### config.mk
export PLATFORM = ihp-sg13g2
export DESIGN_NAME = muldiv_arbiter
export DESIGN_NICKNAME = d
export VERILOG_FILES = /design/src/rtl/muldiv_arbiter.sv
export SDC_FILE = /design/constraint.sdc
export NUM_CORES = 1
export LEC_CHECK = 0
export ABC_AREA = 1
export BUFFER_PORTS_ARGS = -buffer_cell sg13g2_buf_2
export CORE_MARGIN = 24
export CORE_UTILIZATION = 32
export CTS_CLUSTER_DIAMETER = 150
export DETAILED_ROUTE_END_ITERATION = 7
export PLACE_DENSITY = 0.63
export SYNTH_ARGS = -nofsm -noshare
export SYNTH_HDL_FRONTEND = slang
export SYNTH_SLANG_ARGS = --single-unit
### constraint.sdc
create_clock -name clk_i -period 1.94 [get_ports clk_i]
set_input_delay 0.097 -clock clk_i [delete_from_list [all_inputs] [get_ports clk_i]]
set_output_delay 0.097 -clock clk_i [all_outputs]
set_load 0.02 [all_outputs]
### src/rtl/muldiv_arbiter.sv
// ---------------------------------------------------------------------------
// muldiv_arbiter
//
// Purpose:
//   Shares a single iterative multiply/divide unit between NUM_REQ requesters.
//   Requesters are picked round-robin. The chosen command's op and operands are
//   latched, and the unit's valid/ready (command) and valid/yumi (result)
//   handshakes are sequenced. The result is then held on the granted
//   requester's response channel until that requester consumes it. Only one
//   operation is in flight at a time.
//
// Parameters:
//   NUM_REQ  number of requesters (>= 2)
//   WIDTH    operand / result width
//
// Ports:
//   clk_i, rst_i      clock (rising edge) and asynchronous active-high reset
//   req_valid_i       per-requester command valid
//   req_ready_o       per-requester command accept (one-hot or zero, IDLE only)
//   req_op_i          per-requester op: 0 MUL, 1 DIV, 2 REM, 3 treated as MUL
//   req_a_i, req_b_i  per-requester signed operands, packed WIDTH*NUM_REQ
//   resp_valid_o      per-requester result valid (one-hot or zero)
//   resp_data_o       shared result bus, meaningful only with resp_valid_o
//   resp_yumi_i       per-requester result consume (only the granted bit counts)
//   unit_v_o / unit_ready_i           command handshake to the unit
//   unit_op_o, unit_a_o, unit_b_o     latched command to the unit
//   unit_v_i / unit_yumi_o            result handshake from the unit
//   unit_result_i                     unit result
//
// Configuration:
//   MULDIV_ARB_DIVZERO_EN  when defined, a DIV/REM with B == 0 bypasses the unit.
//                          DIV returns all-ones and REM returns A, one cycle
//                          after accept. When undefined, such ops go to the unit
//                          like any other op.
// ---------------------------------------------------------------------------
module muldiv_arbiter #(
    parameter int NUM_REQ = 2,
    parameter int WIDTH   = 32
) (
    input  logic                     clk_i,
    input  logic                     rst_i,
    input  logic [NUM_REQ-1:0]       req_valid_i,
    output logic [NUM_REQ-1:0]       req_ready_o,
    input  logic [2*NUM_REQ-1:0]     req_op_i,
    input  logic [WIDTH*NUM_REQ-1:0] req_a_i,
    input  logic [WIDTH*NUM_REQ-1:0] req_b_i,
    output logic [NUM_REQ-1:0]       resp_valid_o,
    output logic [WIDTH-1:0]         resp_data_o,
    input  logic [NUM_REQ-1:0]       resp_yumi_i,
    output logic                     unit_v_o,
    input  logic                     unit_ready_i,
    output logic [1:0]               unit_op_o,
    output logic [WIDTH-1:0]         unit_a_o,
    output logic [WIDTH-1:0]         unit_b_o,
    input  logic                     unit_v_i,
    input  logic [WIDTH-1:0]         unit_result_i,
    output logic                     unit_yumi_o
);

    localparam int PTR_W = $clog2(NUM_REQ);

    localparam logic [1:0] OP_MUL = 2'd0;
    localparam logic [1:0] OP_DIV = 2'd1;
    localparam logic [1:0] OP_REM = 2'd2;

    typedef enum logic [1:0] {
        S_IDLE  = 2'd0,
        S_ISSUE = 2'd1,
        S_BUSY  = 2'd2,
        S_RESP  = 2'd3
    } state_e;

    state_e             state_q, state_d;
    logic [PTR_W-1:0]   rr_ptr_q, rr_ptr_d;
    logic [PTR_W-1:0]   grant_q, grant_d;
    logic [1:0]         op_q, op_d;
    logic [WIDTH-1:0]   a_q, a_d;
    logic [WIDTH-1:0]   b_q, b_d;
    logic [WIDTH-1:0]   result_q, result_d;
    logic               unit_v_q, unit_v_d;
    logic [NUM_REQ-1:0] resp_valid_q, resp_valid_d;

    // Round-robin pick: first valid requester at or after rr_ptr, wrapping.
    logic               sel_found;
    logic [PTR_W-1:0]   sel_idx;
    logic [PTR_W:0]     cand;
    logic [1:0]         sel_op_raw;
    logic [1:0]         sel_op;
    logic [WIDTH-1:0]   sel_a;
    logic [WIDTH-1:0]   sel_b;

    always_comb begin
        // NOTE: every variable written here is defaulted first, so no path leaves it unassigned and infers a latch.
        sel_found = 1'b0;
        sel_idx   = '0;
        cand      = '0;
        for (int i = 0; i < NUM_REQ; i++) begin
            cand = {1'b0, rr_ptr_q} + (PTR_W+1)'(i);
            if (cand >= (PTR_W+1)'(NUM_REQ)) begin
                cand = cand - (PTR_W+1)'(NUM_REQ);
            end
            if (!sel_found && req_valid_i[cand[PTR_W-1:0]]) begin
                sel_found = 1'b1;
                sel_idx   = cand[PTR_W-1:0];
            end
        end
    end

    assign sel_op_raw = req_op_i[int'(sel_idx)*2 +: 2];
    // The reserved op code is folded into MUL here, so the unit never sees it.
    assign sel_op     = (sel_op_raw == 2'd3) ? OP_MUL : sel_op_raw;
    assign sel_a      = req_a_i[int'(sel_idx)*WIDTH +: WIDTH];
    assign sel_b      = req_b_i[int'(sel_idx)*WIDTH +: WIDTH];

    always_comb begin
        state_d      = state_q;
        rr_ptr_d     = rr_ptr_q;
        grant_d      = grant_q;
        op_d         = op_q;
        a_d          = a_q;
        b_d          = b_q;
        result_d     = result_q;
        unit_v_d     = unit_v_q;
        resp_valid_d = resp_valid_q;
        req_ready_o  = '0;
        unit_yumi_o  = 1'b0;

        case (state_q)
            S_IDLE: begin
                // Ready is gated by rst_i so outputs stay zero while reset is held.
                if (sel_found && !rst_i) begin
                    req_ready_o[sel_idx] = 1'b1;
                    grant_d  = sel_idx;
                    op_d     = sel_op;
                    a_d      = sel_a;
                    b_d      = sel_b;
                    state_d  = S_ISSUE;
                    unit_v_d = 1'b1;
`ifdef MULDIV_ARB_DIVZERO_EN
                    if ((sel_op == OP_DIV || sel_op == OP_REM) && sel_b == '0) begin
                        state_d      = S_RESP;
                        unit_v_d     = 1'b0;
                        result_d     = (sel_op == OP_DIV) ? '1 : sel_a;
                        resp_valid_d = NUM_REQ'(1) << sel_idx;
                    end
`endif
                end
            end
            S_ISSUE: begin
                if (unit_ready_i) begin
                    unit_v_d = 1'b0;
                    state_d  = S_BUSY;
                end
            end
            S_BUSY: begin
                if (unit_v_i) begin
                    unit_yumi_o  = 1'b1;
                    result_d     = unit_result_i;
                    resp_valid_d = NUM_REQ'(1) << grant_q;
                    state_d      = S_RESP;
                end
            end
            S_RESP: begin
                if (resp_yumi_i[grant_q]) begin
                    resp_valid_d = '0;
                    rr_ptr_d     = (grant_q == PTR_W'(NUM_REQ - 1)) ? '0 : grant_q + PTR_W'(1);
                    state_d      = S_IDLE;
                end
            end
            default: state_d = S_IDLE;
        endcase
    end

    always_ff @(posedge clk_i or posedge rst_i) begin
        if (rst_i) begin
            // NOTE: the datapath registers are reset as well, because they drive outputs that must read zero in reset.
            state_q      <= S_IDLE;
            rr_ptr_q     <= '0;
            grant_q      <= '0;
            op_q         <= '0;
            a_q          <= '0;
            b_q          <= '0;
            result_q     <= '0;
            unit_v_q     <= 1'b0;
            resp_valid_q <= '0;
        end else begin
            // NOTE: non-blocking assignments so every flop samples pre-edge values regardless of statement order.
            state_q      <= state_d;
            rr_ptr_q     <= rr_ptr_d;
            grant_q      <= grant_d;
            op_q         <= op_d;
            a_q          <= a_d;
            b_q          <= b_d;
            result_q     <= result_d;
            unit_v_q     <= unit_v_d;
            resp_valid_q <= resp_valid_d;
        end
    end

    assign unit_v_o     = unit_v_q;
    assign unit_op_o    = op_q;
    assign unit_a_o     = a_q;
    assign unit_b_o     = b_q;
    assign resp_valid_o = resp_valid_q;
    assign resp_data_o  = result_q;

endmodule

### ihp-sg13g2_excerpts/config.mk
# Some lines of ihp-sg13g2/config.mk
# The design's config.mk overrides what is set with ?=.
export DONT_USE_CELLS += \
sg13g2_lgcp_1 \
sg13g2_sighold \
sg13g2_slgcp_1 \
sg13g2_dfrbp_2
export MIN_ROUTING_LAYER    ?= Metal2
export MAX_ROUTING_LAYER    ?= Metal5
### ihp-sg13g2_excerpts/tech.lef
# Some lines of ihp-sg13g2/lef/sg13g2_tech.lef
LAYER Metal2
  TYPE ROUTING ;
  DIRECTION VERTICAL ;
  PITCH 0.48 ;
  WIDTH 0.20 ;
END Metal2
LAYER Metal3
  TYPE ROUTING ;
  DIRECTION HORIZONTAL ;
  PITCH 0.42 ;
  WIDTH 0.20 ;
END Metal3
LAYER Metal4
  TYPE ROUTING ;
  DIRECTION VERTICAL ;
  PITCH 0.48 ;
  WIDTH 0.20 ;
END Metal4
LAYER Metal5
  TYPE ROUTING ;
  DIRECTION HORIZONTAL ;
  PITCH 0.42 ;
  WIDTH 0.20 ;
END Metal5
# Some lines of ihp-sg13g2/lef/sg13g2_stdcell.lef
SITE CoreSite
  CLASS CORE ;
  SIZE 0.48 BY 3.78 ;
END CoreSite
### ihp-sg13g2_excerpts/setRC.tcl
# Some lines of ihp-sg13g2/setRC.tcl
# kohm/um and pF/um, for estimates until the routed wires are extracted.
set_layer_rc -layer Metal2 -resistance 2.53519E-03 -capacitance 1.69121E-04
set_layer_rc -layer Metal3 -resistance 1.54329E-03 -capacitance 1.82832E-04
set_layer_rc -layer Metal4 -resistance 6.31424E-04 -capacitance 1.66454E-04
set_layer_rc -layer Metal5 -resistance 6.84051E-04 -capacitance 8.57431E-05
set_wire_rc -signal -resistance 2.07259E-03 -capacitance 1.73072E-04
set_wire_rc -clock -resistance 2.48603E-03 -capacitance 1.44812E-04
### ihp-sg13g2_excerpts/cells.lib
/* Parts of the Liberty data used for synthesis and timing (excerpt, values as in the source). It
   holds, for a selection of cell families, the type with the most total area after synthesis (run
   1). Some cells of the worst setup path after layout (run 1) are included. Delay tables are given
   for some arcs of that path, cut to the rows and columns near its slews and loads. Further tables
   are examples, with their first few index points only. Other cells, attributes and tables are
   omitted. */
/* ihp-sg13g2/lib/sg13g2_stdcell_typ_1p20V_25C.lib */
library (sg13g2_stdcell_typ_1p20V_25C) {
  delay_model : table_lookup;
  capacitive_load_unit (1,pf);
  leakage_power_unit : "1pW";
  time_unit : "1ns";
  voltage_unit : "1V";
  nom_temperature : 25;
  nom_voltage : 1.2;
  operating_conditions (sg13g2_stdcell_typ_1p20V_25C) {
    process : 1;
    temperature : 25;
    voltage : 1.2;
  }
  lu_table_template (TIMING_DELAY_7x7ds1) {
    variable_1 : input_net_transition;
    variable_2 : total_output_net_capacitance;
  }
  power_lut_template (passive_POWER_7x1ds1) {
    variable_1 : input_transition_time;
  }
  cell (sg13g2_dfrbpq_1) {
    area : 48.9888;
    cell_leakage_power : 510.516;
    pin (Q) {
      direction : "output";
      function : "IQ";
      max_capacitance : 0.3;
      timing () {
        related_pin : "CLK";
        timing_sense : non_unate;
        timing_type : rising_edge;
        cell_fall (TIMING_DELAY_7x7ds1) {
          index_1 ("0.0186, 0.0966");
          index_2 ("0.001, 0.0234, 0.039, 0.0648");
          values ( \
            "0.154285, 0.209118, 0.243731, 0.300859", \
            "0.191894, 0.246853, 0.281603, 0.338701" \
          );
        }
      }
    }
    pin (CLK) {
      direction : "input";
      capacitance : 0.00276968;
      internal_power () {
        rise_power (passive_POWER_7x1ds1) {
          index_1 ("0.0186, 0.0966, 0.174");
          values ( \
            "0.0110468, 0.0106605, 0.0106869" \
          );
        }
      }
    }
    pin (D) {
      direction : "input";
      capacitance : 0.00141962;
    }
    pin (RESET_B) {
      direction : "input";
      capacitance : 0.00508666;
    }
    ff (IQ,IQN) {
      clear : "RESET_B'";
      clocked_on : "CLK";
      next_state : "D";
    }
  }
  cell (sg13g2_inv_8) {
    area : 18.144;
    pin (Y) {
      direction : "output";
      function : "!(A)";
      max_capacitance : 2.4;
      timing () {
        related_pin : "A";
        timing_sense : negative_unate;
        timing_type : combinational;
        cell_fall (TIMING_DELAY_7x7ds1) {
          index_1 ("0.0966, 0.174, 0.3294, 0.6408");
          index_2 ("0.001, 0.1872");
          values ( \
            "0.0310848, 0.117886", \
            "0.0387197, 0.151832", \
            "0.0482215, 0.202612", \
            "0.0610033, 0.277622" \
          );
        }
      }
    }
    pin (A) {
      direction : "input";
      capacitance : 0.0224507;
    }
  }
  cell (sg13g2_nand2_1) {
    area : 7.2576;
    cell_leakage_power : 81.2456;
    pin (Y) {
      direction : "output";
      function : "!(A*B)";
      max_capacitance : 0.3;
    }
    pin (A) {
      direction : "input";
      capacitance : 0.00288593;
    }
    pin (B) {
      direction : "input";
      capacitance : 0.00297812;
    }
  }
  cell (sg13g2_nand2_2) {
    area : 10.8864;
    pin (Y) {
      direction : "output";
      function : "!(A*B)";
      max_capacitance : 0.6;
      timing () {
        related_pin : "A";
        timing_sense : negative_unate;
        timing_type : combinational;
        cell_fall (TIMING_DELAY_7x7ds1) {
          index_1 ("0.0186, 0.0966");
          index_2 ("0.001, 0.0468");
          values ( \
            "0.027759, 0.128487", \
            "0.0486642, 0.169885" \
          );
        }
      }
    }
    pin (A) {
      direction : "input";
      capacitance : 0.00559162;
    }
    pin (B) {
      direction : "input";
      capacitance : 0.00571313;
    }
  }
  cell (sg13g2_nor2b_2) {
    area : 12.7008;
    pin (Y) {
      direction : "output";
      function : "!(A+!B_N)";
      max_capacitance : 0.6;
      timing () {
        related_pin : "A";
        timing_sense : negative_unate;
        timing_type : combinational;
        cell_rise (TIMING_DELAY_7x7ds1) {
          index_1 ("0.0186, 0.0966, 0.174");
          index_2 ("0.001, 0.0468");
          values ( \
            "0.0307219, 0.166918", \
            "0.0513053, 0.202243", \
            "0.0617032, 0.235822" \
          );
        }
      }
    }
    pin (A) {
      direction : "input";
      capacitance : 0.00567165;
    }
    pin (B_N) {
      direction : "input";
      capacitance : 0.00268047;
    }
  }
  cell (sg13g2_o21ai_1) {
    area : 9.072;
    cell_leakage_power : 126.64;
    pin (Y) {
      direction : "output";
      function : "!((A1+A2)*B1)";
      max_capacitance : 0.3;
    }
    pin (A1) {
      direction : "input";
      capacitance : 0.00337155;
    }
    pin (A2) {
      direction : "input";
      capacitance : 0.0033406;
    }
    pin (B1) {
      direction : "input";
      capacitance : 0.00320963;
    }
  }
}
==> Cells and area after synthesis (run 1), for the excerpt's cell types <==
{ "synth_cell_usage": {"columns": ["lib_cell", "n", "total_area_um2"], "rows": [
  ["dfrbpq_1", 105, 5143.8],
  ["nand2_1", 266, 1930.5],
  ["o21ai_1", 68, 616.9],
  ["nand2_2", 13, 141.5],
  ["inv_8", 1, 18.1],
  ["nor2b_2", 1, 12.7],
  ["other types (18)", 167, 2001.2],
  ["total", 621, 9864.9]
]} }

==> Worst setup path after layout (run 1), arc by arc <==
Loads are pin plus wire capacitance. Wire resistance can move a delay away from a plain table lookup.
{ "layout_path_start": {"kind": "flip-flop to output port", "launch_clk_at_ns": 0.2970} }
{ "layout_path_arcs": {"columns": ["lib_cell", "arc", "edge_in_out", "input_wire_delay_ns", "input_transition_ns", "fanout", "load_cap_pF", "cell_delay_ns"], "rows": [
  ["dfrbpq_1", "CLK -> Q", "rise -> fall", 0.0000, 0.0298, 5, 0.0250, 0.2178],
  ["inv_2", "A -> Y", "fall -> rise", 0.0002, 0.0823, 2, 0.0119, 0.0516],
  ["nand2_2", "A -> Y", "rise -> fall", 0.0001, 0.0412, 2, 0.0138, 0.0635],
  ["nor3_2", "C -> Y", "fall -> rise", 0.0002, 0.0543, 6, 0.0446, 0.2566],
  ["inv_8", "A -> Y", "rise -> fall", 0.0004, 0.3045, 8, 0.0429, 0.0796],
  ["buf_1", "A -> X", "fall -> fall", 0.0001, 0.0607, 8, 0.0345, 0.1509],
  ["buf_1", "A -> X", "fall -> fall", 0.0007, 0.1125, 6, 0.0262, 0.1526],
  ["nor2b_2", "A -> Y", "fall -> rise", 0.0002, 0.0877, 2, 0.0106, 0.0801],
  ["buf_2", "A -> X", "rise -> rise", 0.0000, 0.0700, 1, 0.0246, 0.1171]
]} }
{ "layout_capture": {"arrival_ns": 1.4691, "t_required_ns": 1.8430, "slack_ns": 0.3739} }

==> results of run 1 <==
registers in the layout (all words and copies together), names as in the netlist:
signal and cells:
resp_data_o 32, unit_a_o 32, unit_b_o 32, resp_valid_o 2, state_q 2, unit_op_o 2
grant_q 1, rr_ptr_q 1, unit_v_o 1
layout make-up:
class / count / area, µm² / share of cell area
Sequential cell: 105 / 5140 / 0.384
Inverter: 79 / 457 / 0.0342
Clock buffer: 17 / 749 / 0.0560
Timing Repair Buffer: 370 / 3490 / 0.261
Clock inverter: 7 / 38.1 / 0.00285
Multi-Input combinational cell: 403 / 3500 / 0.262
synthesized netlist by cell type (all sizes together):
cell,n,area [µm²]
nand2,279,2070
dfrbpq,105,5140
inv,79,455
o21ai,68,617
buf,34,764
mux2,32,581
nor2,7,58.1
nand3,6,54.4
a21oi,4,36.3
nor2b,2,21.8
a21o,1,12.7
a22oi,1,10.8
nand2b,1,9.07
nand3b,1,12.7
nor3,1,16.3
logic make-up after synthesis:
| group | after synthesis | synth area share |
|---|---|---|
| buffers and inverters | 113 | 0.124 |
| multiplexers | 32 | 0.0589 |
| flip-flops | 105 | 0.521 |
| AND/OR/NAND/NOR | 297 | 0.228 |
| AO/OA/AOI/OAI | 74 | 0.0686 |
worst max-delay path, delay by kind of cell (launching register included):
family / cells / cell delay (ns)
buffers and inverters: 5 / 0.55
and+or+nand+nor: 3 / 0.40
DFF: 1 / 0.22
worst paths after layout:
| kind | start | to | slack [ns] | cells past startpoint |
|---|---|---|---|---|
| max reg2reg | state_q[0] | unit_b_o[25] | 0.53 | 8 |
| max in group asynchronous | rst_i | resp_data_o[10] | 1.22 | 5 |
| min | req_a_i[28] | unit_a_o[28] | 0.04 | 5 |
| min reg2reg | unit_a_o[25] | unit_a_o[25] | 0.29 | 2 |
| max | state_q[0] | req_ready_o[0] | 0.37 | 8 |
| min in group asynchronous | rst_i | unit_v_o | 0.10 | 2 |
repair_timing:
| item | CTS | global route |
|---|---|---|
| setup endpoints to repair | 0 | 0 |
| hold buffers | 33 | 0 |
| hold endpoints to repair | 33 | 0 |
| resized for setup | 0 | 0 |
per-stage QoR:
stage | util | cells | hold WS (ns) | setup slack (ns) | area (µm²)
after global routing | 0.449 | 981 | 0.0237 | 0.210 | 13400
after detailed placement | 0.405 | 924 | 0.284 | 0.518 | 12100
after global placement | 0.405 | 924 | 0.282 | 0.596 | 12100
after floorplan | - | 621 | 0.211 | 0.716 | 9870
after CTS | 0.449 | 981 | 0.0194 | 0.338 | 13400
final | 0.449 | 981 | 0.0413 | 0.374 | 13400
report_power, final:
group / switching, µW / internal (µW) / total (µW)
logic: 1700 / 1270 / 2980
clock network: 623 / 1240 / 1870
registers: 352 / 4440 / 4790
total: 2680 / 6960 / 9640
routing by layer:
metal / up-vias / wire length [µm] / part of all wire / global-route usage
Metal3: 45 / 12800 / 0.48 / 0.121
Metal5: - / 47 / 0.0018 / 0
Metal1: 2699 / - / - / -
Metal2: 2100 / 13300 / 0.50 / 0.156
Metal4: 2 / 253 / 0.0096 / 0
==> impl_metrics.py, run 1 <==
metrics = {
    "status": {
        "outcome": "finished, violations left",
        "violations": "max-fanout violations",
    },
    "floorplanning": {
        "initial_core_util": 0.331,
        "dieArea_mm2": 0.0500,
        "pin_count": 276,
        "nWellTaps": 0,
        "fp-row-count": 45,
        "die_width_um": 224,
        "die_h_um": 224,
        "core-area_mm2": 0.0298,
    },
    "sta": {
        "maxSlewViolCount": 0,
        "finalSetupViolations": 0,
        "tightest_slew_ns": 0.304,
        "setup-tns-final_ns": 0,
        "fin_crit_ns": 1.57,
        "drv_fanout": 1,
        "finalHoldViolCount": 0,
        "rsz0062_at_grt": "false",
        "period_share": 0.807,
        "fin_skew_ns": 0.00257,
        "fmax_mhz": 639,
        "relSlewSlack": 0.879,
    },
    "detailed_routing": {
        "drc": 0,
        "wl_per_cell_um": 26.9,
        "totalWireLength_mm": 26.4,
        "vias_per_cell": 4.94,
        "route.vias.total": 4846,
        "firstDrtPassIters": 4,
        "drt_iter0_drc": 167,
        "drtAntennaViolNets": 0,
    },
    "global_routing": {
        "grt_pass1_wl_mm": 37.8,
        "grt_overflow": 0,
        "antenna_found_initial": 0,
        "grt.total_usage": 0.0685,
        "first_global_vias": 5165,
        "grt_max_degree": 17,
    },
    "clock_tree": {
        "cts_max_level": 4,
        "cts_num_sinks": 105,
        "cts_setup_buffers": 0,
        "insertion_delay_ns": 0.30,
        "cts_tree": "done",
        "cts_made_buffers": 17,
        "cts_buffer_depth": 2,
        "cts_root_buffer": "buf_8",
        "clk_pin_slew_ns": 0.03,
    },
    "finish": {
        "diodes": 0,
        "nFillCells": 1795,
        "final_common_cell": "buf_2",
        "synthToLayoutAreaGrowth_pct": 35.6,
        "final_nets": 1148,
        "layout_common_cells": "buf_2, nand2_1, dfrbpq_1",
        "drive_above_1_share": 0.324,
    },
    "yosys": {
        "synthesis.nets": 793,
        "postSynthAreaPerCell_um2": 15.9,
        "ys_warn_count": 1,
        "ys_ff_latch": 105,
        "ys_seq_area_frac": 0.521,
        "synthCells": 621,
        "netlist_area_mm2": 0.00986,
        "synth_cell_types": 24,
    },
    "worst_setup_path": {
        "cp_slowest_cell": "nor3_2",
        "critPathArrivalTime_ns": 1.47,
        "cp_slowest_stage_delay_ns": 0.26,
        "worstPathCellList": "inv_2, nand2_2, nor3_2, inv_8, buf_1, buf_1, nor2b_2, buf_2",
        "cpMostUsedCell": "buf_1",
        "cp.required_ns": 1.84,
        "start_kind": "flip-flop",
        "critPathMaxFanout": 8,
        "critPathCaptureType": "primary output",
        "worstSetupPathType": "flip-flop to primary output",
    },
    "power_and_ir_drop": {
        "vdd_drop_max_v": 0.0135,
        "cellPowerDensity_mw_per_mm2": 720,
        "p_leak_uw": 1.12,
        "p_total_uw": 9640,
    },
    "place": {
        "hpwl_mm": 21.5,
        "globalplace.congestion": 0.585,
        "port_buffers": 275,
    },
    "job": {
        "drv_cap": 0,
    },
    "hold_path": {
        "hold_class": "input port to flip-flop",
    },
}
Note: power is estimated with default switching activity, not from simulation.
==> run 2: changes to the inputs <==
PLACE_DENSITY = 0.6   (was 0.63)
clock period = 1.52 ns   (was 1.94 ns; I/O delays follow)
==> impl_metrics.py, run 2 (same netlist as run 1, synthesis figures left out) <==
metrics = {
    "global_routing": {
        "antenna_found_initial": 0,
        "grt_overflow": 0,
        "first_global_vias": 5402,
        "grt_max_degree": 17,
        "grt_pass1_wl_mm": 39.0,
        "grt.total_usage": 0.0701,
    },
    "worst_setup_path": {
        "cp_slowest_cell": "dfrbpq_1",
        "r2r_setup_slack_ns": 0.31,
        "path_buf_inv": 6,
        "start_kind": "flip-flop",
        "critPathMaxFanout": 8,
        "r2r-end": "unit_b_o[22]",
        "cp_slowest_stage_delay_ns": 0.22,
        "critPathCaptureType": "primary output",
        "crit_family": "buffers and inverters",
        "worstReg2RegStart": "state_q[0]",
        "worstSetupPathType": "flip-flop to primary output",
        "cpMostUsedCell": "buf_1",
        "critPathArrivalTime_ns": 1.34,
        "cp_num_cells": 9,
        "worstPathCellList": "inv_2, nand2_2, nor3_2, buf_8, inv_8, buf_1, buf_1, nor2b_2, buf_2",
        "cp.required_ns": 1.44,
        "worstRegToRegCells": 9,
    },
    "finish": {
        "utilization": 0.457,
        "drive_above_1_share": 0.330,
        "final_nets": 1166,
        "diodes": 0,
        "final_common_cell": "buf_2",
        "final_cell_area_mm2": 0.0136,
        "multi_input_area_mm2": 0.00350,
        "nFillCells": 1785,
        "layout_common_cells": "buf_2, nand2_1, dfrbpq_1",
        "synthToLayoutAreaGrowth_pct": 38.2,
        "seq_area_mm2": 0.00514,
    },
    "detailed_routing": {
        "route.vias.total": 5004,
        "wl_per_cell_um": 27.0,
        "firstDrtPassIters": 4,
        "drtAntennaViolNets": 0,
        "totalWireLength_mm": 27.0,
        "drc": 0,
        "vias_per_cell": 5.01,
        "drt_iter0_drc": 147,
    },
    "sta": {
        "whs_ns": 0.0193,
        "fin_ws_ns": 0.0998,
        "relSlewSlack": 0.907,
        "maxSlewViolCount": 0,
        "tightest_slew_ns": 0.234,
        "drv_fanout": 1,
        "fmax_mhz": 704,
        "fin_crit_ns": 1.42,
        "finalSetupViolations": 0,
        "fin_skew_ns": 0.00371,
        "period_share": 0.934,
        "finalHoldViolCount": 0,
    },
    "status": {
        "violations": "max-fanout violations",
        "outcome": "finished, violations left",
    },
    "floorplanning": {
        "dieArea_mm2": 0.0500,
        "pin_count": 276,
        "fp-row-count": 45,
        "core-area_mm2": 0.0298,
        "die_h_um": 224,
        "die_width_um": 224,
        "nWellTaps": 0,
        "initial_core_util": 0.331,
    },
    "power_and_ir_drop": {
        "pwr-share-seq": 0.494,
        "p_leak_uw": 1.11,
        "power.switching_uw": 3470,
        "combPwrFrac": 0.314,
        "vdd_drop_max_v": 0.0227,
        "cellPowerDensity_mw_per_mm2": 911,
        "internal_power_uw": 8940,
        "switching_share": 0.279,
        "p_clk_frac": 0.193,
        "p_total_uw": 12400,
    },
    "place": {
        "dpl_worst_slack_ns": 0.250,
        "globalplace.congestion": 0.582,
        "placed_cell_area_mm2": 0.0122,
        "port_buffers": 275,
        "hpwl_mm": 21.9,
    },
    "hold_path": {
        "holdPathEnd": "unit_a_o[28]",
        "min-delay-start": "req_a_i[28]",
        "hold_depth": 5,
        "hold_class": "input port to flip-flop",
    },
    "clock_tree": {
        "ctsResizeCount": 0,
        "cts_tree": "done",
        "clk_pin_slew_ns": 0.03,
        "cts_buffer_depth": 2,
        "cts_num_sinks": 105,
        "insertion_delay_ns": 0.30,
        "cts_root_buffer": "buf_8",
        "cts_made_buffers": 17,
        "cts_max_level": 4,
    },
    "job": {
        "drv_cap": 0,
    },
}
[run 2: cell count changes in the layout (fill, tap and decap cells not counted), sizes merged]
cell and change:
dlygate4sd3 +3, buf +15
[run 2: layout make-up]
class | count | share of cell area
inverter | 79 | 0.0335
sequential | 105 | 0.377
clock buffer | 17 | 0.0550
clock inverter | 7 | 0.00280
multi-input combinational | 403 | 0.257
timing repair buffer | 388 | 0.274
[run 2: how the worst max path moves through the flow]
| stage | startpoint | end | slack, ns |
|---|---|---|---|
| 2_1_floorplan | rst_i | grant_q | 0.32 |
| 3_3_place_gp | state_q[0] | unit_b_o[19] | 0.31 |
| 3_5_place_dp | state_q[0] | unit_b_o[22] | 0.25 |
| 4_1_cts | state_q[0] | req_ready_o[0] | 0.03 |
| 5_1_grt | state_q[0] | req_ready_o[0] | -0.01 |
| 6_report | state_q[0] | req_ready_o[0] | 0.1 |
[run 2: worst min-delay path: stages]
cell and delay, ns:
buf_2 0.06, nand2_1 0.04, o21ai_1 0.04, nand2_1 0.03, nand2_1 0.04
[run 2: what timing repair did]
item	in CTS	in global routing
setup buffers	0	1
hold buffers	36	0
endpoints found under the hold margin	36	0
setup endpoints to repair	0	1
[run 2: routing by layer]
metal   vias to the layer above  routed length, µm  share of wire  GRT usage
Metal1                     2739                  -              -          -
Metal2                     2213              13400           0.50      0.162
Metal3                       52              13000           0.48      0.122
Metal4                        0                552          0.020          0
Metal5                        -                  0              0          0
[run 2: power by group through the flow]
stage                     combinational [µW]  clock, µW  sequential (µW)
after floorplan                         1580          0             6850
after global placement                  3870          0             6130
after detailed placement                3880          0             6150
final                                   3890       2390             6130
after CTS                               3940       2440             6140
after global routing                    4260       2540             6250
[run 2: stage by stage]
step	TNS, ns	std cells
floorplan	0	621
detailed placement	0	938
finish	0	999
global route	-0.0134	999
global placement	0	934
CTS	0	998
==> run 3: changes to the inputs <==
CORE_ASPECT_RATIO = 0.6   (was not set)
==> impl_metrics.py, run 3 (same netlist as run 1, synthesis figures left out) <==
metrics = {
    "worst_setup_path": {
        "r2r_setup_slack_ns": 0.15,
        "start_kind": "flip-flop",
        "cp_slowest_stage_delay_ns": 0.38,
        "r2r-end": "unit_a_o[13]",
        "worstReg2RegStart": "rr_ptr_q",
        "critPathArrivalTime_ns": 1.55,
        "crit_family": "buffers and inverters",
        "cp_slowest_cell": "dlygate4sd3_1",
        "cp.required_ns": 1.70,
        "worstRegToRegCells": 10,
        "worstSetupPathType": "flip-flop to flip-flop",
        "path_buf_inv": 4,
        "worstPathCellList": "inv_4, nand2_2, nand2_2, buf_4, buf_1, nand2_1, o21ai_1, dlygate4sd3_1, nand2_1, nand2_1",
        "cpMostUsedCell": "nand2_1",
        "critPathMaxFanout": 8,
        "critPathCaptureType": "flip-flop",
        "startpoint": "rr_ptr_q",
        "crit_end": "unit_a_o[13]",
        "cp_num_cells": 10,
    },
    "clock_tree": {
        "cts_made_buffers": 17,
        "insertion_delay_ns": 0.29,
        "cts_max_level": 4,
        "cts_root_buffer": "buf_8",
        "clk_pin_slew_ns": 0.03,
        "cts_num_sinks": 105,
        "cts_tree": "done",
        "cts_buffer_depth": 2,
    },
    "finish": {
        "final_common_cell": "buf_2",
        "multi_input_area_mm2": 0.00350,
        "layout_common_cells": "buf_2, nand2_1, dfrbpq_1",
        "final_nets": 1170,
        "drive_above_1_share": 0.337,
        "seq_area_mm2": 0.00514,
        "diodes": 0,
        "final_cell_area_mm2": 0.0137,
        "nFillCells": 1859,
        "synthToLayoutAreaGrowth_pct": 38.8,
    },
    "sta": {
        "fmax_mhz": 732,
        "relSlewSlack": 0.893,
        "setup-tns-final_ns": 0,
        "finalSetupViolations": 0,
        "fin_crit_ns": 1.37,
        "finalHoldViolCount": 0,
        "period_share": 0.899,
        "rsz0062_at_grt": "false",
        "tightest_slew_ns": 0.268,
        "maxSlewViolCount": 0,
        "fin_skew_ns": 0.00446,
        "whs_ns": 0.0237,
        "drv_fanout": 1,
    },
    "detailed_routing": {
        "maxUsedRoutingLayer": "Metal4",
        "drc": 0,
        "vias_per_cell": 4.90,
        "route.metal3.wl_mm": 13.6,
        "drt_iter0_drc": 134,
        "drt-metal2-wl_mm": 13.6,
        "drtAntennaViolNets": 0,
        "route.metal4.wl_um": 72,
        "wl_per_cell_um": 27.2,
        "route.vias.total": 4919,
        "totalWireLength_mm": 27.3,
        "firstDrtPassIters": 4,
    },
    "global_routing": {
        "grt_max_degree": 17,
        "grt_pass1_wl_mm": 39.3,
        "first_global_vias": 5480,
        "antenna_found_initial": 0,
        "grt_overflow": 0,
        "grt.total_usage": 0.0695,
    },
    "floorplanning": {
        "dieArea_mm2": 0.0505,
        "core-area_mm2": 0.0300,
        "pin_count": 276,
        "nWellTaps": 0,
        "die_h_um": 184,
        "die_width_um": 275,
        "initial_core_util": 0.329,
        "fp-row-count": 35,
    },
    "power_and_ir_drop": {
        "cellPowerDensity_mw_per_mm2": 908,
        "p_leak_uw": 1.11,
        "vdd_drop_max_v": 0.0664,
        "p_total_uw": 12400,
    },
    "hold_path": {
        "hold_class": "input port to flip-flop",
    },
    "place": {
        "port_buffers": 275,
        "globalplace.congestion": 0.603,
        "placed_cell_area_mm2": 0.0122,
        "hpwl_mm": 22.4,
    },
    "job": {
        "drv_cap": 0,
    },
    "status": {
        "outcome": "finished, violations left",
        "violations": "max-fanout violations",
    },
}
-- run 3: cell count changes in the layout (fill, tap and decap cells not counted), sizes merged --
cell	before	now
buf	369	367
dlygate4sd3	36	42
-- run 3: layer usage --
layer / vias up / GRT usage
Metal5: - / 0
Metal4: 0 / 0
Metal3: 14 / 0.129
Metal2: 2161 / 0.151
Metal1: 2744 / -
-- run 3: cell type report --
type,count,share of cell area
flip-flops and latches,105,0.376
multi-input cells,403,0.256
clock inverters,7,0.00278
inverters,79,0.0334
clock buffers,17,0.0547
repair buffers,392,0.278
-- run 3: timing repair --
action                                  in CTS  in global routing
endpoints found under the hold margin       39                  0
setup buffers                                0                  3
endpoints found under the setup margin       0                  4
hold buffers                                42                  0
gates resized for setup                      0                  2
-- run 3: where the power goes --
group	internal, µW	total, µW	switching [µW]
logic	1690	3880	2190
clock network	1590	2410	825
registers	5670	6140	475
total	8950	12400	3490
-- run 3: worst min path at each step --
stage / start / to / slack, ns / depth (start not counted)
2_1_floorplan: unit_ready_i / state_q[1] / 0.19 / 2
5_1_grt: req_a_i[0] / unit_a_o[0] / 0.01 / 5
3_5_place_dp: unit_result_i[16] / resp_data_o[16] / 0.27 / 2
3_3_place_gp: unit_result_i[23] / resp_data_o[23] / 0.27 / 2
6_report: req_a_i[0] / unit_a_o[0] / 0.02 / 5
4_1_cts: req_a_i[9] / unit_a_o[9] / 0.0006 / 5
-- run 3: worst register-to-register path: cells and delay by family (launching register included) --
kind | cells | stage delay (ns)
DFF | 1 | 0.18
AOI/OAI and AO/OA | 1 | 0.04
and+or+nand+nor | 5 | 0.34
buffers and inverters | 4 | 0.70
-- run 3: stage by stage --
step                      setup WS [ns]  instances  utilization
final                             0.153       1003        0.457
after global routing             0.0100       1003        0.457
after CTS                        0.0627       1000        0.456
after detailed placement          0.317        934        0.407
after global placement            0.341        934        0.407
after floorplan                   0.317        621            -
